File: src/rtl/alu_issue.sv
// Issue/result sequencer around a 1-cycle registered ALU, with credit-based in-order result FIFO.
// Optional performance counters are enabled by defining ALU_ISSUE_PERF_EN.
module alu_issue #(
    parameter int XLEN          = 32,
    parameter int ALUCTRL_WIDTH = 4,
    parameter int RES_DEPTH     = 4
) (
    input  logic                     clk,
    input  logic                     rst,
    input  logic                     in_valid_i,
    output logic                     in_ready_o,
    input  logic [ALUCTRL_WIDTH-1:0] in_op_i,
    input  logic [XLEN-1:0]          in_rs1_val_i,
    input  logic [XLEN-1:0]          in_rs2_val_i,
    input  logic [XLEN-1:0]          in_imm_i,
    input  logic                     in_use_imm_i,
    input  logic [4:0]               in_rd_i,
    output logic [XLEN-1:0]          alu_a_o,
    output logic [XLEN-1:0]          alu_b_o,
    output logic [ALUCTRL_WIDTH-1:0] aluctrl_o,
    input  logic [XLEN-1:0]          alu_out_i,
    output logic                     res_valid_o,
    input  logic                     res_ready_i,
    output logic [XLEN-1:0]          res_data_o,
    output logic [4:0]               res_rd_o
`ifdef ALU_ISSUE_PERF_EN
    ,
    output logic [31:0]              perf_issued_o,
    output logic [31:0]              perf_stall_o
`endif
);

    localparam int PW = (RES_DEPTH > 1) ? $clog2(RES_DEPTH) : 1;
    localparam int CW = $clog2(RES_DEPTH + 1);
    localparam logic [PW-1:0] PTR_LAST   = PW'(RES_DEPTH - 1);
    localparam logic [CW-1:0] COUNT_FULL = CW'(RES_DEPTH);
    localparam logic [CW:0]   CREDIT_MAX = (CW + 1)'(RES_DEPTH);

    // S1: ALU input registers and tag of the op the ALU is sampling
    logic                     s1_v_q, s1_v_d;
    logic [4:0]               s1_rd_q, s1_rd_d;
    logic [XLEN-1:0]          alu_a_q, alu_a_d;
    logic [XLEN-1:0]          alu_b_q, alu_b_d;
    logic [ALUCTRL_WIDTH-1:0] aluctrl_q, aluctrl_d;

    // S2: op whose result is on alu_out_i
    logic                     s2_v_q, s2_v_d;
    logic [4:0]               s2_rd_q, s2_rd_d;

    // Result FIFO with a registered copy of the head entry
    logic [XLEN-1:0]          mem_data [RES_DEPTH];
    logic [4:0]               mem_rd   [RES_DEPTH];
    logic [PW-1:0]            wr_ptr_q, wr_ptr_d;
    logic [PW-1:0]            rd_ptr_q, rd_ptr_d;
    logic [CW-1:0]            count_q, count_d;
    logic [XLEN-1:0]          head_data_q, head_data_d;
    logic [4:0]               head_rd_q, head_rd_d;

    logic                     accept;
    logic                     push;
    logic                     pop;
    logic [CW:0]              credit_used;
    logic [PW-1:0]            rd_ptr_inc;
    logic [PW-1:0]            wr_ptr_inc;

    function automatic logic [PW-1:0] ptr_inc(input logic [PW-1:0] p);
        return (p == PTR_LAST) ? '0 : p + PW'(1);
    endfunction

    assign credit_used = (CW + 1)'(s1_v_q) + (CW + 1)'(s2_v_q) + (CW + 1)'(count_q);
    assign in_ready_o  = credit_used < CREDIT_MAX;
    assign res_valid_o = (count_q != '0);

    assign accept      = in_valid_i && in_ready_o;
    assign push        = s2_v_q;
    assign pop         = res_valid_o && res_ready_i;
    assign rd_ptr_inc  = ptr_inc(rd_ptr_q);
    assign wr_ptr_inc  = ptr_inc(wr_ptr_q);

    always_comb begin
        alu_a_d     = alu_a_q;
        alu_b_d     = alu_b_q;
        aluctrl_d   = aluctrl_q;
        s1_rd_d     = s1_rd_q;
        s1_v_d      = accept;
        s2_v_d      = s1_v_q;
        s2_rd_d     = s1_rd_q;
        wr_ptr_d    = wr_ptr_q;
        rd_ptr_d    = rd_ptr_q;
        count_d     = count_q;
        head_data_d = head_data_q;
        head_rd_d   = head_rd_q;

        if (accept) begin
            alu_a_d   = in_rs1_val_i;
            alu_b_d   = in_use_imm_i ? in_imm_i : in_rs2_val_i;
            aluctrl_d = in_op_i;
            s1_rd_d   = in_rd_i;
        end

        if (push) begin
            wr_ptr_d = wr_ptr_inc;
        end
        if (pop) begin
            rd_ptr_d = rd_ptr_inc;
        end

        case ({push, pop})
            2'b10:   count_d = count_q + CW'(1);
            2'b01:   count_d = count_q - CW'(1);
            default: count_d = count_q;
        endcase

        // The head register must show the oldest entry right after the edge that makes it oldest.
        if (push && ((count_q == '0) || ((count_q == CW'(1)) && pop))) begin
            head_data_d = alu_out_i;
            head_rd_d   = s2_rd_q;
        end else if (pop && (count_q > CW'(1))) begin
            head_data_d = mem_data[rd_ptr_inc];
            head_rd_d   = mem_rd[rd_ptr_inc];
        end
    end

    always_ff @(posedge clk) begin
        if (rst) begin
            s1_v_q      <= 1'b0;
            s1_rd_q     <= '0;
            alu_a_q     <= '0;
            alu_b_q     <= '0;
            aluctrl_q   <= '0;
            s2_v_q      <= 1'b0;
            s2_rd_q     <= '0;
            wr_ptr_q    <= '0;
            rd_ptr_q    <= '0;
            count_q     <= '0;
            head_data_q <= '0;
            head_rd_q   <= '0;
        end else begin
            s1_v_q      <= s1_v_d;
            s1_rd_q     <= s1_rd_d;
            alu_a_q     <= alu_a_d;
            alu_b_q     <= alu_b_d;
            aluctrl_q   <= aluctrl_d;
            s2_v_q      <= s2_v_d;
            s2_rd_q     <= s2_rd_d;
            wr_ptr_q    <= wr_ptr_d;
            rd_ptr_q    <= rd_ptr_d;
            count_q     <= count_d;
            head_data_q <= head_data_d;
            head_rd_q   <= head_rd_d;
        end
    end

    always_ff @(posedge clk) begin
        if (push && !rst) begin
            mem_data[wr_ptr_q] <= alu_out_i;
            mem_rd[wr_ptr_q]   <= s2_rd_q;
        end
    end

    assign alu_a_o    = alu_a_q;
    assign alu_b_o    = alu_b_q;
    assign aluctrl_o  = aluctrl_q;
    assign res_data_o = head_data_q;
    assign res_rd_o   = head_rd_q;

`ifdef ALU_ISSUE_PERF_EN
    logic [31:0] perf_issued_q, perf_issued_d;
    logic [31:0] perf_stall_q, perf_stall_d;

    always_comb begin
        perf_issued_d = perf_issued_q;
        perf_stall_d  = perf_stall_q;
        if (accept) begin
            perf_issued_d = perf_issued_q + 32'd1;
        end
        if (in_valid_i && !in_ready_o) begin
            perf_stall_d = perf_stall_q + 32'd1;
        end
    end

    always_ff @(posedge clk) begin
        if (rst) begin
            perf_issued_q <= '0;
            perf_stall_q  <= '0;
        end else begin
            perf_issued_q <= perf_issued_d;
            perf_stall_q  <= perf_stall_d;
        end
    end

    assign perf_issued_o = perf_issued_q;
    assign perf_stall_o  = perf_stall_q;
`endif

`ifndef SYNTHESIS
    // Credit accounting makes this unreachable; firing means the credit logic is broken.
    push_into_full_a: assert property (@(posedge clk) disable iff (rst)
        !(push && (count_q == COUNT_FULL)));
`endif

endmodule
File: config.mk
export PLATFORM = ihp-sg13g2
export DESIGN_NAME = alu_issue
export DESIGN_NICKNAME = d
export VERILOG_FILES = /design/src/rtl/alu_issue.sv
export SDC_FILE = /design/constraint.sdc
export NUM_CORES = 1
export LEC_CHECK = 0
export CAP_MARGIN = 40
export CORE_MARGIN = 24
export CORE_UTILIZATION = 65
export DETAILED_ROUTE_END_ITERATION = 10
export DONT_BUFFER_PORTS = 1
export MAX_ROUTING_LAYER = Metal4
export PLACE_DENSITY = 0.82
export SLEW_MARGIN = 30
export SYNTH_ARGS = -nofsm -noshare
export SYNTH_HDL_FRONTEND = slang
export SYNTH_SLANG_ARGS = --single-unit
File: constraint.sdc
create_clock -name clk -period 2.4 [get_ports clk]
set_clock_uncertainty 0.15 [all_clocks]
set_input_delay 0.24 -clock clk [delete_from_list [all_inputs] [get_ports clk]]
set_output_delay 0.24 -clock clk [all_outputs]
set_load 0.005 [all_outputs]
======== Yosys cells after proc, flatten, opt, wreduce, memory -nomap -nowiden ========
Memories as Yosys holds them, arrays and structs flattened.
Cells that the tools add are included.
word-level totals
  flip-flop bits (word level) ............. 124
  latch bits .............................. 0
  RAM bits ................................ 148
  bits in read-only memories .............. 0
  bits of input ports ..................... 142
  logic and storage cells ................. 49
  memories kept ........................... 2
memory list
  name      words  width  read ports  clocked after Yosys merged registers in  wr ports  line  RTL
  mem_data  4      32     1           0                                        1         51    logic [XLEN-1:0] mem_data [RES_DEPTH];
  mem_rd    4      5      1           0                                        1         52    logic [4:0] mem_rd [RES_DEPTH];
operators by class
  add/subtract/negate cells ............... 6
  $mul .................................... 0
  divide/modulo/power cells ............... 0
  order comparisons ....................... 2
  equal/unequal tests ..................... 5
  shifts and indexed selects .............. 0
  multiplexer cells ....................... 10
  bitwise operators ....................... 0
  reductions and logical operators ........ 12
operators by type and width
  operator                                                                      count
  32-bit 2-to-1 mux                                                             3
  5-bit 2-to-1 mux                                                              2
  2-bit equality test, second input constant                                    3
  1-bit logical AND                                                             6
  3-bit one-hot mux with 2 select lines                                         1
  2-bit by 1-bit adder with 2-bit output, second input constant                 2
  2-bit by 3-bit adder with 4-bit output                                        1
  4-bit by 3-bit less-than comparator with 1-bit output, second input constant  1
  2-bit 2-to-1 mux                                                              2
  2-bit nonzero test                                                            2
  3-bit by 1-bit adder with 3-bit output, second input constant                 1
  3-bit by 1-bit equality test with 1-bit output, second input constant         1
  3-bit by 1-bit > comparator with 1-bit output, second input constant          1
  3-bit zero test                                                               1
  3-bit nonzero test                                                            1
  3-bit by 1-bit subtractor with 3-bit output, second input constant            1
  1-bit by 1-bit adder with 2-bit output                                        1
  2-bit by 1-bit equality test with 1-bit output, second input constant         1
  1-bit 2-to-1 mux                                                              2
  1-bit zero test                                                               1
  1-bit logical OR                                                              1

======== Logic depth before layout (Yosys ltp) ========
Gate-level depths: netlist of run 1.
  depth after elaboration ................. 6
  mapped depth ............................ 8
  mapped depth without buffers ............ 4

======== Worst setup path before layout of run 1 ========
OpenSTA, ideal clock, no wires.
  kind .................................... register -> register
  from .................................... register count_q[0]
  to ...................................... register alu_a_q[10], in the netlist alu_a_o[10]
  library setup time ...................... 0.132 ns
  arrival time ............................ 0.896 ns
  data required time ...................... 2.118 ns
  slack ................................... 1.222 ns
  cell stages (with the launch flop) ...... 9
  path buffers ............................ 4
  cell sequence ........................... dfrbpq_1 -> buf_8 -> and2_1 -> a221oi_1 -> buf_2 -> buf_16 -> buf_16 -> nand2b_1 -> a21oi_2
between the ends
  cells in the longest elaborated chain, start to end .. 3
ends and longest elaborated chain
  what                                                   line  RTL
  from (decl)                                            55    logic [CW-1:0] count_q, count_d;
  from (signal assigned)                                 148   count_q <= count_d;
  2-bit by 3-bit adder with 4-bit output                 70    assign credit_used = (CW + 1)'(s1_v_q) + (CW + 1)'(s2_v_q) + (CW + 1)'(count_q);
  4-bit by 3-bit less-than comparator with 1-bit output  71    assign in_ready_o = credit_used < CREDIT_MAX;
  1-bit logical AND                                      74    assign accept = in_valid_i && in_ready_o;
  to (signal assigned)                                   141   alu_a_q <= alu_a_d;
  to (decl)                                              42    logic [XLEN-1:0] alu_a_q, alu_a_d;
No other way between the ends.
A chain may end at the register's enable or synchronous reset.

======== Final worst setup path of run 1 ========
  from .................................... register count_q[0]
  to ...................................... register alu_a_q[18], in the netlist alu_a_o[18]
Same word-level chain as after synthesis.

==> results of run 1 <==
-- routing by layer --
metal / wire length [µm] / GRT usage / part of all wire
Metal5: 0 / - / 0
Metal2: 25470 / 0.2702 / 0.52
Metal4: 1807 / 0.003426 / 0.037
Metal3: 21880 / 0.1719 / 0.45
-- metrics by stage --
stage / setup slack (ns) / utilization / instances / instance area [µm²]
after global routing: 0.03929 / 0.8063 / 1608 / 29480
final: 0.2565 / 0.8063 / 1608 / 29480
after floorplan: 1.222 / - / 1421 / 26330
after CTS: 0.1669 / 0.8025 / 1593 / 29340
after global placement: 0.6815 / 0.6931 / 1423 / 25340
after detailed placement: 0.5828 / 0.6931 / 1423 / 25340
-- cell usage in the layout, fill, tap and decap left out, drive strengths merged --
cell,n
buf,157
dlygate4sd3,124
nor2,44
xor2,2
o21ai,69
or3,1
nor4,1
mux4,11
nor2b,51
or2,1
a221oi,2
xnor2,3
and2,36
a22oi,26
tiehi,272
a21o,1
nand3,2
nand2b,123
nand3b,1
a21oi,122
mux2,148
nor3,35
inv,30
and3,28
nand2,46
dfrbpq,272
-- worst min-delay path, cell delays in order --
cell,delay (ns)
a21oi_1,0.06
and2_1,0.10
nor3_2,0.03
-- flip-flops by register name, summed over array words and instances (netlist names) --
name        flops
mem_data      128
alu_a_o        32
alu_b_o        32
res_data_o     32
mem_rd         20
res_rd_o        5
s1_rd_q         5
s2_rd_q         5
aluctrl_o       4
count_q         3
rd_ptr_q        2
wr_ptr_q        2
push            1
s1_v_q          1
-- timing repair --
action | CTS | global route
hold buffers | 121 | 3
endpoints found under the hold margin | 249 | 3
gates resized for setup | 0 | 0
-- area by class of cell --
type / instances / area share
flip-flops and latches: 272 / 0.4521
repair buffers: 232 / 0.09664
multi-input cells: 753 / 0.3100
tie cells: 272 / 0.06697
inverters: 30 / 0.005540
clock buffers: 49 / 0.06876
-- how the worst min path moves through the flow --
stage	to	cells after the start	start
floorplan	s2_rd_q[0]	1	s1_rd_q[0]
global placement	s2_rd_q[4]	1	s1_rd_q[4]
detailed placement	s2_rd_q[3]	1	s1_rd_q[3]
CTS	alu_b_o[30]	3	in_imm_i[30]
global route	alu_b_o[10]	3	in_imm_i[10]
finish	alu_b_o[28]	3	in_use_imm_i
-- power by group --
group | total [µW] | switching [µW] | internal [µW]
logic | 771 | 323 | 447
clock network | 4030 | 1340 | 2690
registers | 6760 | 163 | 6600
-- logic make-up (layout without fill, tap and decap cells) --
| family | count (synthesis) | count (layout) | synth area share |
|---|---|---|---|
| buffers and inverters | 124 | 311 | 0.07781 |
| AOI/OAI and AO/OA | 220 | 220 | 0.09244 |
| xor gates and xnor gates | 5 | 5 | 0.002979 |
| and+or+nand+nor | 369 | 369 | 0.1522 |
| DFF | 272 | 272 | 0.5469 |
| other | 1 | 272 | 0.0002979 |
| muxes | 159 | 159 | 0.1274 |
==> out/results.ini, run 1 <==
[routing]
routedWlPerCell_um=30.57
vias=9365
first_iter_violations=566
firstDrtPassIters=5
vias_per_cell=5.824
drcViolationCount=0
detail-route-antenna-nets=0
wl_um=49150

[clock_network]
clock_sinks=272
clockBufferDepth=3
cts_tree=done
worstSkewPairLatency_ns=0.30
post-cts-setup-buffers=0
htreeDepth=3
root_buffer=buf_8
clk_pin_slew_worst_paths_ns=0.03
cts_buffers=43

[flow_run]
drv_cap=0

[sta]
setup_viol=0
hold_slack_ns=0.01435
period_share=0.8931
worst_pin_slew_ns=0.5772
drv_slew=0
fin_tns_setup_ns=0
fmax_ghz=0.4665
hold_viol_final=0
relSlewSlack=0.7698
drv_fanout=0
rsz0062_at_grt=no
fin_crit_ns=2.143

[setup_path]
cp_top_family=buffers and inverters
r2r-start=count_q[0]
path_common_cell=buf_1
worst-path-stages=7
cp_slowest_stage_delay_ns=0.48
cp_max_fo=8
crit_buf_inv=3
cp-startpoint=count_q[0]
critPathLaunchType=flop
required_ns=2.43
crit_chain=and2_1, a221oi_1, buf_1, buf_1, nand2b_1, a21oi_2, dlygate4sd3_1
reg2reg_to=alu_a_o[18]
r2r_cells=7
worstPathArrival_ns=2.17
regToRegSetupSlack_ns=0.26
crit_path_top_delay_cell=a221oi_1
endpoint=alu_a_o[18]
path_class=reg -> reg
worst_setup_path_end_kind=flop

[yosys]
yosysTopAreaCell=dfrbpq_1
synth_seq_cells=272
synth.area.top_cells=dfrbpq_1 (55%), mux2_1 (11%), nand2b_1 (4.6%)
netlist_area_um2=24370
seq_area_frac_synth=0.5469
synth_most_common_cell=dfrbpq_1
syn_area_per_cell_um2=21.19
synth_flop_cell=dfrbpq_1
synth_top_area_frac=0.5469
ys_warn_count=1
ys_types=34
synthTopCellsByCount=dfrbpq_1 (272), mux2_1 (148), nand2b_1 (123)
syn-instance-count=1150

[placement]
hpwl_um=33220
io_buffers=0
gp_routability_congestion=0.7685

[final_layout]
diodes=0
multiInputGateArea_um2=9139
seq_area_um2=13330
nets=1746
area_growth_pct=20.97
fill_cells=1279
drive_above_1_share=0.1113

[power]
power_density_nw_per_um2=392.4
p_leak_uw=0.6860
ir_drop_mv=9.259
total_power_uw=11570

[global_route]
grt_usage=0.1505
grt_pass1_vias=9842
grt_max_degree=72
gr-total-overflow=0
antenna_found_initial=0
grt_pass1_wl_um=73610

[floorplan]
initial_core_util=0.6665
dieArea_um2=58380
taps=0
die-height_um=241.6
rows=50
io_pins=249
dieWidth_um=241.6
core-area_um2=36560

[worst_hold_path]
hold_class=in -> reg

[run_status]
status=completed

Note: power is estimated with default switching activity, not from simulation.
==> run 2, diff against run 1 <==
--- a/config.mk
+++ b/config.mk
@@ -6,12 +6,15 @@
 export NUM_CORES = 1
 export LEC_CHECK = 0
 export CAP_MARGIN = 40
-export CORE_MARGIN = 24
-export CORE_UTILIZATION = 65
+export CELL_PAD_IN_SITES_DETAIL_PLACEMENT = 0
+export CELL_PAD_IN_SITES_GLOBAL_PLACEMENT = 1
+export CORE_MARGIN = 25
+export CORE_UTILIZATION = 55
 export DETAILED_ROUTE_END_ITERATION = 10
 export DONT_BUFFER_PORTS = 1
 export MAX_ROUTING_LAYER = Metal4
-export PLACE_DENSITY = 0.82
+export PLACE_DENSITY = 0.84
+export SKIP_CTS_REPAIR_TIMING = 1
 export SLEW_MARGIN = 30
 export SYNTH_ARGS = -nofsm -noshare
 export SYNTH_HDL_FRONTEND = slang
==> run 2 against run 1 <==
  * The flow now finishes with violations (negative hold slack)
  * Sequential power about the same
  * Critical path type unchanged
  * Clock power about the same
  * Critical path depth up 1
  * Utilization down 14 points
  * Sequential share of layout area up 0.42 points
  * Flip-flop and latch count unchanged
  * Worst setup slack better by 0.10 ns
==> out/results.ini, run 2 (synthesized netlist as in run 1, its figures left out) <==
[routing]
wl_metal4_um=574  ; was 1807 µm
vias=8760  ; was 9,365
dr_wl_metal3_um=19930  ; was 21,880 µm
wl_um=44700  ; was 49,150 µm
first_iter_violations=377  ; was 566
wl_metal2_um=24190  ; was 25,470 µm
firstDrtPassIters=4  ; was 5
routedWlPerCell_um=28.22  ; was 30.57 µm
detail-route-antenna-nets=0  ; unchanged
drcViolationCount=0  ; unchanged
vias_per_cell=5.530  ; was 5.824

[clock_network]
cts_tree=done  ; unchanged
worstSkewPairLatency_ns=0.30  ; about the same
cts_buffers=43  ; unchanged
clock_sinks=272  ; unchanged
htreeDepth=3  ; unchanged
clk_pin_slew_worst_paths_ns=0.03  ; about the same
clockBufferDepth=3  ; unchanged
root_buffer=buf_8  ; unchanged

[power]
ir_drop_mv=8.618  ; was 9.259 mV
power_density_nw_per_um2=393.1  ; was 392.4 nW/µm²
p_leak_uw=1.125  ; was 0.6860 µW
total_power_uw=11480  ; was 11,570 µW

[global_route]
gr-total-overflow=0  ; unchanged
grt_max_degree=115  ; was 72
grt_usage=0.1131  ; was 0.1505
antenna_found_initial=0  ; unchanged
grt_pass1_vias=9030  ; was 9,842
grt_pass1_wl_um=65530  ; was 73,610 µm

[sta]
relSlewSlack=0.7719  ; was 0.7698
period_share=0.8513  ; was 0.8931
hold_slack_ns=-0.1088  ; was 0.01435 ns
fin_tns_setup_ns=0  ; unchanged
drv_fanout=0  ; unchanged
drv_slew=0  ; unchanged
worst_pin_slew_ns=0.5719  ; was 0.5772 ns
hold_viol_final=55  ; was 0
setup_viol=0  ; unchanged
fin_crit_ns=2.043  ; was 2.143 ns
fmax_ghz=0.4895  ; was 0.4665 GHz
rsz0062_at_grt=no  ; unchanged

[floorplan]
die-height_um=260.5  ; was 241.6 µm
dieWidth_um=260.5  ; was 241.6 µm
rows=55  ; was 50
io_pins=249  ; unchanged
taps=0  ; unchanged
initial_core_util=0.5588  ; was 0.6665
core-area_um2=43610  ; was 36,560 µm²
dieArea_um2=67850  ; was 58,380 µm²

[final_layout]
top_register=mem_data  ; unchanged
mostFrequentLayoutCells=dfrbpq_1 (272), tiehi (272), mux2_1 (148), nand2b_1 (123), dlygate4sd3_1 (113)  ; was dfrbpq_1 (272), tiehi (272), mux2_1 (148), dlygate4sd3_1 (124), nand2b_1 (123)
nets=1722  ; was 1,746
drive_above_1_share=0.1105  ; was 0.1113
largest_reg_flops=128  ; unchanged
diodes=0  ; unchanged
area_growth_pct=19.86  ; was 20.97%
final_util=0.6697  ; was 0.8063

[worst_hold_path]
hold_class=in -> reg  ; unchanged

[setup_path]
path_class=reg -> reg  ; unchanged
worstPathArrival_ns=2.07  ; was 2.17 ns
worst_setup_path_end_kind=flop  ; unchanged
critPathLaunchType=flop  ; unchanged
regToRegSetupSlack_ns=0.36  ; was 0.26 ns
cp_max_fo=8  ; unchanged
required_ns=2.43  ; about the same

[placement]
gp_routability_congestion=0.7289  ; was 0.7685
io_buffers=0  ; unchanged
hpwl_um=32480  ; was 33,220 µm

[flow_run]
drv_cap=0  ; unchanged

[run_status]
violations=negative hold slack
status=finished with violations  ; was completed

## run 2: power breakdown
part           switching, µW  total [µW]  internal (µW)
Combinational            277         712            435
Sequential               151        6750           6600
Clock                   1330        4020           2690
## run 2: critical path: stages, from the launching register on
cell	delay, ns
dfrbpq_1	0.20
buf_1	0.14
a221oi_1	0.35
buf_1	0.24
buf_2	0.15
buf_1	0.14
nand2b_1	0.11
a21oi_2	0.06
dlygate4sd3_1	0.38
## run 2: through the flow
step / cell area, µm² / setup WS (ns) / hold slack (ns) / cells
after floorplan: 26330 / 1.222 / 0.1071 / 1421
after global placement: 25330 / 0.7376 / 0.1237 / 1422
after detailed placement: 25330 / 0.7209 / 0.1253 / 1422
after CTS: 27360 / 0.7102 / -0.1452 / 1471
after global routing: 29210 / 0.1821 / -0.005360 / 1584
final: 29210 / 0.3569 / -0.1088 / 1584
## run 2: metal layers
layer | vias up | share of wire | global-route usage
Metal2 | 3938 | 0.54 | 0.1955
Metal4 | 0 | 0.013 | 0.0008811
Metal3 | 83 | 0.45 | 0.1368
Metal5 | - | 0 | -
Metal1 | 4739 | - | -
## run 2: cell type report
| cell class | count | area [µm²] |
|---|---|---|
| Inverter | 30 | 163.3 |
| Sequential cell | 272 | 13330 |
| Timing Repair Buffer | 208 | 2578 |
| Clock buffer | 49 | 2027 |
| Multi-Input combinational cell | 753 | 9139 |
| Tie cell | 272 | 1974 |
| Fill cell | 1915 | 14400 |
## run 2: final timing paths
path	from	end	cells past startpoint
setup reg to reg	count_q[1]	alu_a_o[10]	8
setup / recovery	count_q[1]	alu_a_o[10]	8
hold reg to reg	s1_rd_q[1]	s2_rd_q[1]	1
hold / removal	rst	alu_a_o[3]	1
==> run 3, diff against run 2 <==
--- a/config.mk
+++ b/config.mk
@@ -5,11 +5,12 @@
 export SDC_FILE = /design/constraint.sdc
 export NUM_CORES = 1
 export LEC_CHECK = 0
+export ABC_AREA = 1
 export CAP_MARGIN = 40
 export CELL_PAD_IN_SITES_DETAIL_PLACEMENT = 0
 export CELL_PAD_IN_SITES_GLOBAL_PLACEMENT = 1
 export CORE_MARGIN = 25
-export CORE_UTILIZATION = 55
+export CORE_UTILIZATION = 53
 export DETAILED_ROUTE_END_ITERATION = 10
 export DONT_BUFFER_PORTS = 1
 export MAX_ROUTING_LAYER = Metal4
==> run 3 against run 2 <==
  * The flow finishes with violations (negative hold slack, max-fanout violations)
  * Critical path depth is the same
  * Final area shrank 0.25%
  * Cell count increased by 25%
==> out/results.ini, run 3 <==
[power]
combPwrFrac=0.060  ; was 0.062
p_leak_uw=1.199  ; was 1.125 µW
seqPwrFrac=0.590  ; was 0.588
intPower_uw=9585  ; was 9722 µW
power_density_nw_per_um2=393.7  ; was 393.1 nW/µm²
pwr-share-clk=0.350  ; about the same
total_power_uw=11470  ; was 11,480 µW
p_sw_uw=1883  ; was 1759 µW
power_switching_share=0.1642  ; was 0.1532
ir_drop_mv=18.14  ; was 8.618 mV

[sta]
hold_viol_final=35  ; was 55
drv_fanout=3  ; was 0
fin_crit_ns=2.158  ; was 2.043 ns
fin_tns_setup_ns=0  ; unchanged
drv_slew=0  ; unchanged
rsz0062_at_grt=no  ; unchanged
hold_slack_ns=-0.05214  ; was -0.1088 ns
worst_pin_slew_ns=0.7960  ; was 0.5719 ns
fmax_ghz=0.4634  ; was 0.4895 GHz
relSlewSlack=0.6826  ; was 0.7719
setup_viol=0  ; unchanged
period_share=0.8992  ; was 0.8513

[routing]
vias_per_cell=5.550  ; was 5.530
firstDrtPassIters=4  ; unchanged
wl_um=48940  ; was 44,700 µm
dr_wl_metal3_um=23120  ; was 19,930 µm
drcViolationCount=0  ; unchanged
routedWlPerCell_um=24.79  ; was 28.22 µm
vias=10960  ; was 8,760
wl_metal4_um=906  ; was 574 µm
wl_metal2_um=24920  ; was 24,190 µm
first_iter_violations=476  ; was 377
detail-route-antenna-nets=0  ; unchanged

[final_layout]
drive_above_1_share=0.04306  ; was 0.1105
mostFrequentLayoutCells=nand2_1 (343), dfrbpq_1 (272), tiehi (272), a21oi_1 (197), o21ai_1 (193)  ; was dfrbpq_1 (272), tiehi (272), mux2_1 (148), nand2b_1 (123), dlygate4sd3_1 (113)
nets=2112  ; was 1,722
area_growth_pct=17.91  ; was 19.86%
final_common_cell=nand2_1
fill_cells=2288  ; was 1,915
diodes=0  ; unchanged
final_util=0.6400  ; was 0.6697
final_cells=1974  ; was 1,584
multiInputGateArea_um2=8829  ; was 9139 µm²
top_register=mem_data  ; unchanged
largest_reg_flops=128  ; unchanged
seq_area_um2=13330  ; unchanged

[clock_network]
clockBufferDepth=3  ; unchanged
worstSkewPairLatency_ns=0.30  ; about the same
htreeDepth=3  ; unchanged
clock_sinks=272  ; unchanged
cts_tree=done  ; unchanged
cts_buffers=43  ; unchanged
root_buffer=buf_8  ; unchanged
clk_pin_slew_worst_paths_ns=0.03  ; about the same

[global_route]
gr-total-overflow=0  ; unchanged
grt_max_degree=139  ; was 115
grt_pass1_wl_um=72610  ; was 65,530 µm
grt_usage=0.1208  ; was 0.1131
grt_pass1_vias=10890  ; was 9,030
antenna_found_initial=0  ; unchanged

[setup_path]
crit_path_top_delay_cell=dlygate4sd3_1  ; unchanged
path_class=in -> reg  ; was reg -> reg
crit_buf_inv=6  ; was 5
required_ns=2.44  ; was 2.43 ns
path_common_cell=buf_1  ; unchanged
critPathLaunchType=input port  ; was flop
cp_top_family=buffers and inverters  ; unchanged
cp_slowest_stage_delay_ns=0.64  ; was 0.38 ns
crit_chain=dlygate4sd3_1, inv_2, buf_1, buf_1, buf_1, nand2_1, nor2_1, dlygate4sd3_1  ; was buf_1, a221oi_1, buf_1, buf_2, buf_1, nand2b_1, a21oi_2, dlygate4sd3_1
worstPathArrival_ns=2.19  ; was 2.07 ns
cp_max_fo=19  ; was 8
regToRegSetupSlack_ns=0.49  ; was 0.36 ns
worst_setup_path_end_kind=flop  ; unchanged

[run_status]
status=finished with violations  ; unchanged
violations=negative hold slack, max-fanout violations  ; was negative hold slack

[yosys]
seq_area_frac_synth=0.5393  ; was 0.5469
ys_warn_count=1  ; unchanged
syn_area_per_cell_um2=15.80  ; was 21.19 µm²
netlist_area_um2=24710  ; was 24,370 µm²
yosysTopAreaCell=dfrbpq_1  ; unchanged
synth_top_area_frac=0.5393  ; was 0.5469
synth.area.top_cells=dfrbpq_1 (54%), nand2_1 (10%), a21oi_1 (7.2%)  ; was dfrbpq_1 (55%), mux2_1 (11%), nand2b_1 (4.6%)
synth_most_common_cell=nand2_1  ; was dfrbpq_1
syn-instance-count=1564  ; was 1,150
synthTopCellsByCount=nand2_1 (343), dfrbpq_1 (272), a21oi_1 (197)  ; was dfrbpq_1 (272), mux2_1 (148), nand2b_1 (123)
synth_seq_cells=272  ; unchanged
ys_types=26  ; was 34
synth_flop_cell=dfrbpq_1  ; unchanged

[flow_run]
drv_cap=0  ; unchanged

[floorplan]
rows=56  ; was 55
die-height_um=265.9  ; was 260.5 µm
dieWidth_um=265.9  ; was 260.5 µm
io_pins=249  ; unchanged
core-area_um2=45520  ; was 43,610 µm²
taps=0  ; unchanged
initial_core_util=0.5428  ; was 0.5588
dieArea_um2=70710  ; was 67,850 µm²

[placement]
io_buffers=0  ; unchanged
hpwl_um=37020  ; was 32,480 µm
gp_routability_congestion=0.7524  ; was 0.7289
placed_cells=1844  ; was 1,422

[worst_hold_path]
hold_class=in -> reg  ; unchanged

[run 3: cell types whose count changed after synthesis, sizes merged, moves of 79 or more]
cell,delta
nand2,+303
mux2,-148
o21ai,+124
nand2b,-112
inv,+93
nor2,+79
[run 3: power groups by stage]
stage | Clock, µW | Sequential (µW) | Combinational, µW
after global routing | 4230 | 6790 | 786
after floorplan | 0 | 6750 | 519
after global placement | 0 | 6820 | 554
final | 4020 | 6760 | 687
after detailed placement | 0 | 6820 | 569
after CTS | 4070 | 6770 | 575
[run 3: kinds of logic (layout without fill, tap and decap cells)]
kind of cell           count (synthesis)  in the layout  share of synthesized area
AO/OA/AOI/OAI                        407            407                     0.1507
buffers and inverters                243            382                     0.1031
flip-flops                           272            272                     0.5393
other                                  1            272                  0.0002937
AND/OR/NAND/NOR                      641            641                     0.2066
[run 3: path summary, 6_finish.rpt]
kind	start	to	depth (start not counted)
hold / removal	in_valid_i	alu_b_o[25]	2
setup / recovery	rst	alu_a_o[30]	8
hold reg to reg	s1_v_q	push	1
setup reg to reg	push	alu_a_o[20]	12
[run 3: area by class of cell]
class / instances / share of cell area
sequential: 272 / 0.4574
multi-input combinational: 1048 / 0.3030
timing repair buffer: 210 / 0.07791
clock buffer: 49 / 0.06956
tie: 272 / 0.06776
inverter: 123 / 0.02435
[run 3: routing by layer]
metal   share of wire  up-vias  GRT usage
Metal5              0        -          -
Metal4          0.019        0   0.001478
Metal3           0.47      153     0.1517
Metal2           0.51     4959     0.2009
Metal1              -     5844          -
[run 3: metrics by stage]
step	cell area, µm²	setup slack, ns	hold WS (ns)
floorplan	26680	1.282	0.1040
global placement	25780	0.8098	0.1120
detailed placement	25780	0.7755	0.1169
CTS	27810	0.7234	-0.1498
global route	29130	0.09444	0.001579
finish	29130	0.2420	-0.05214
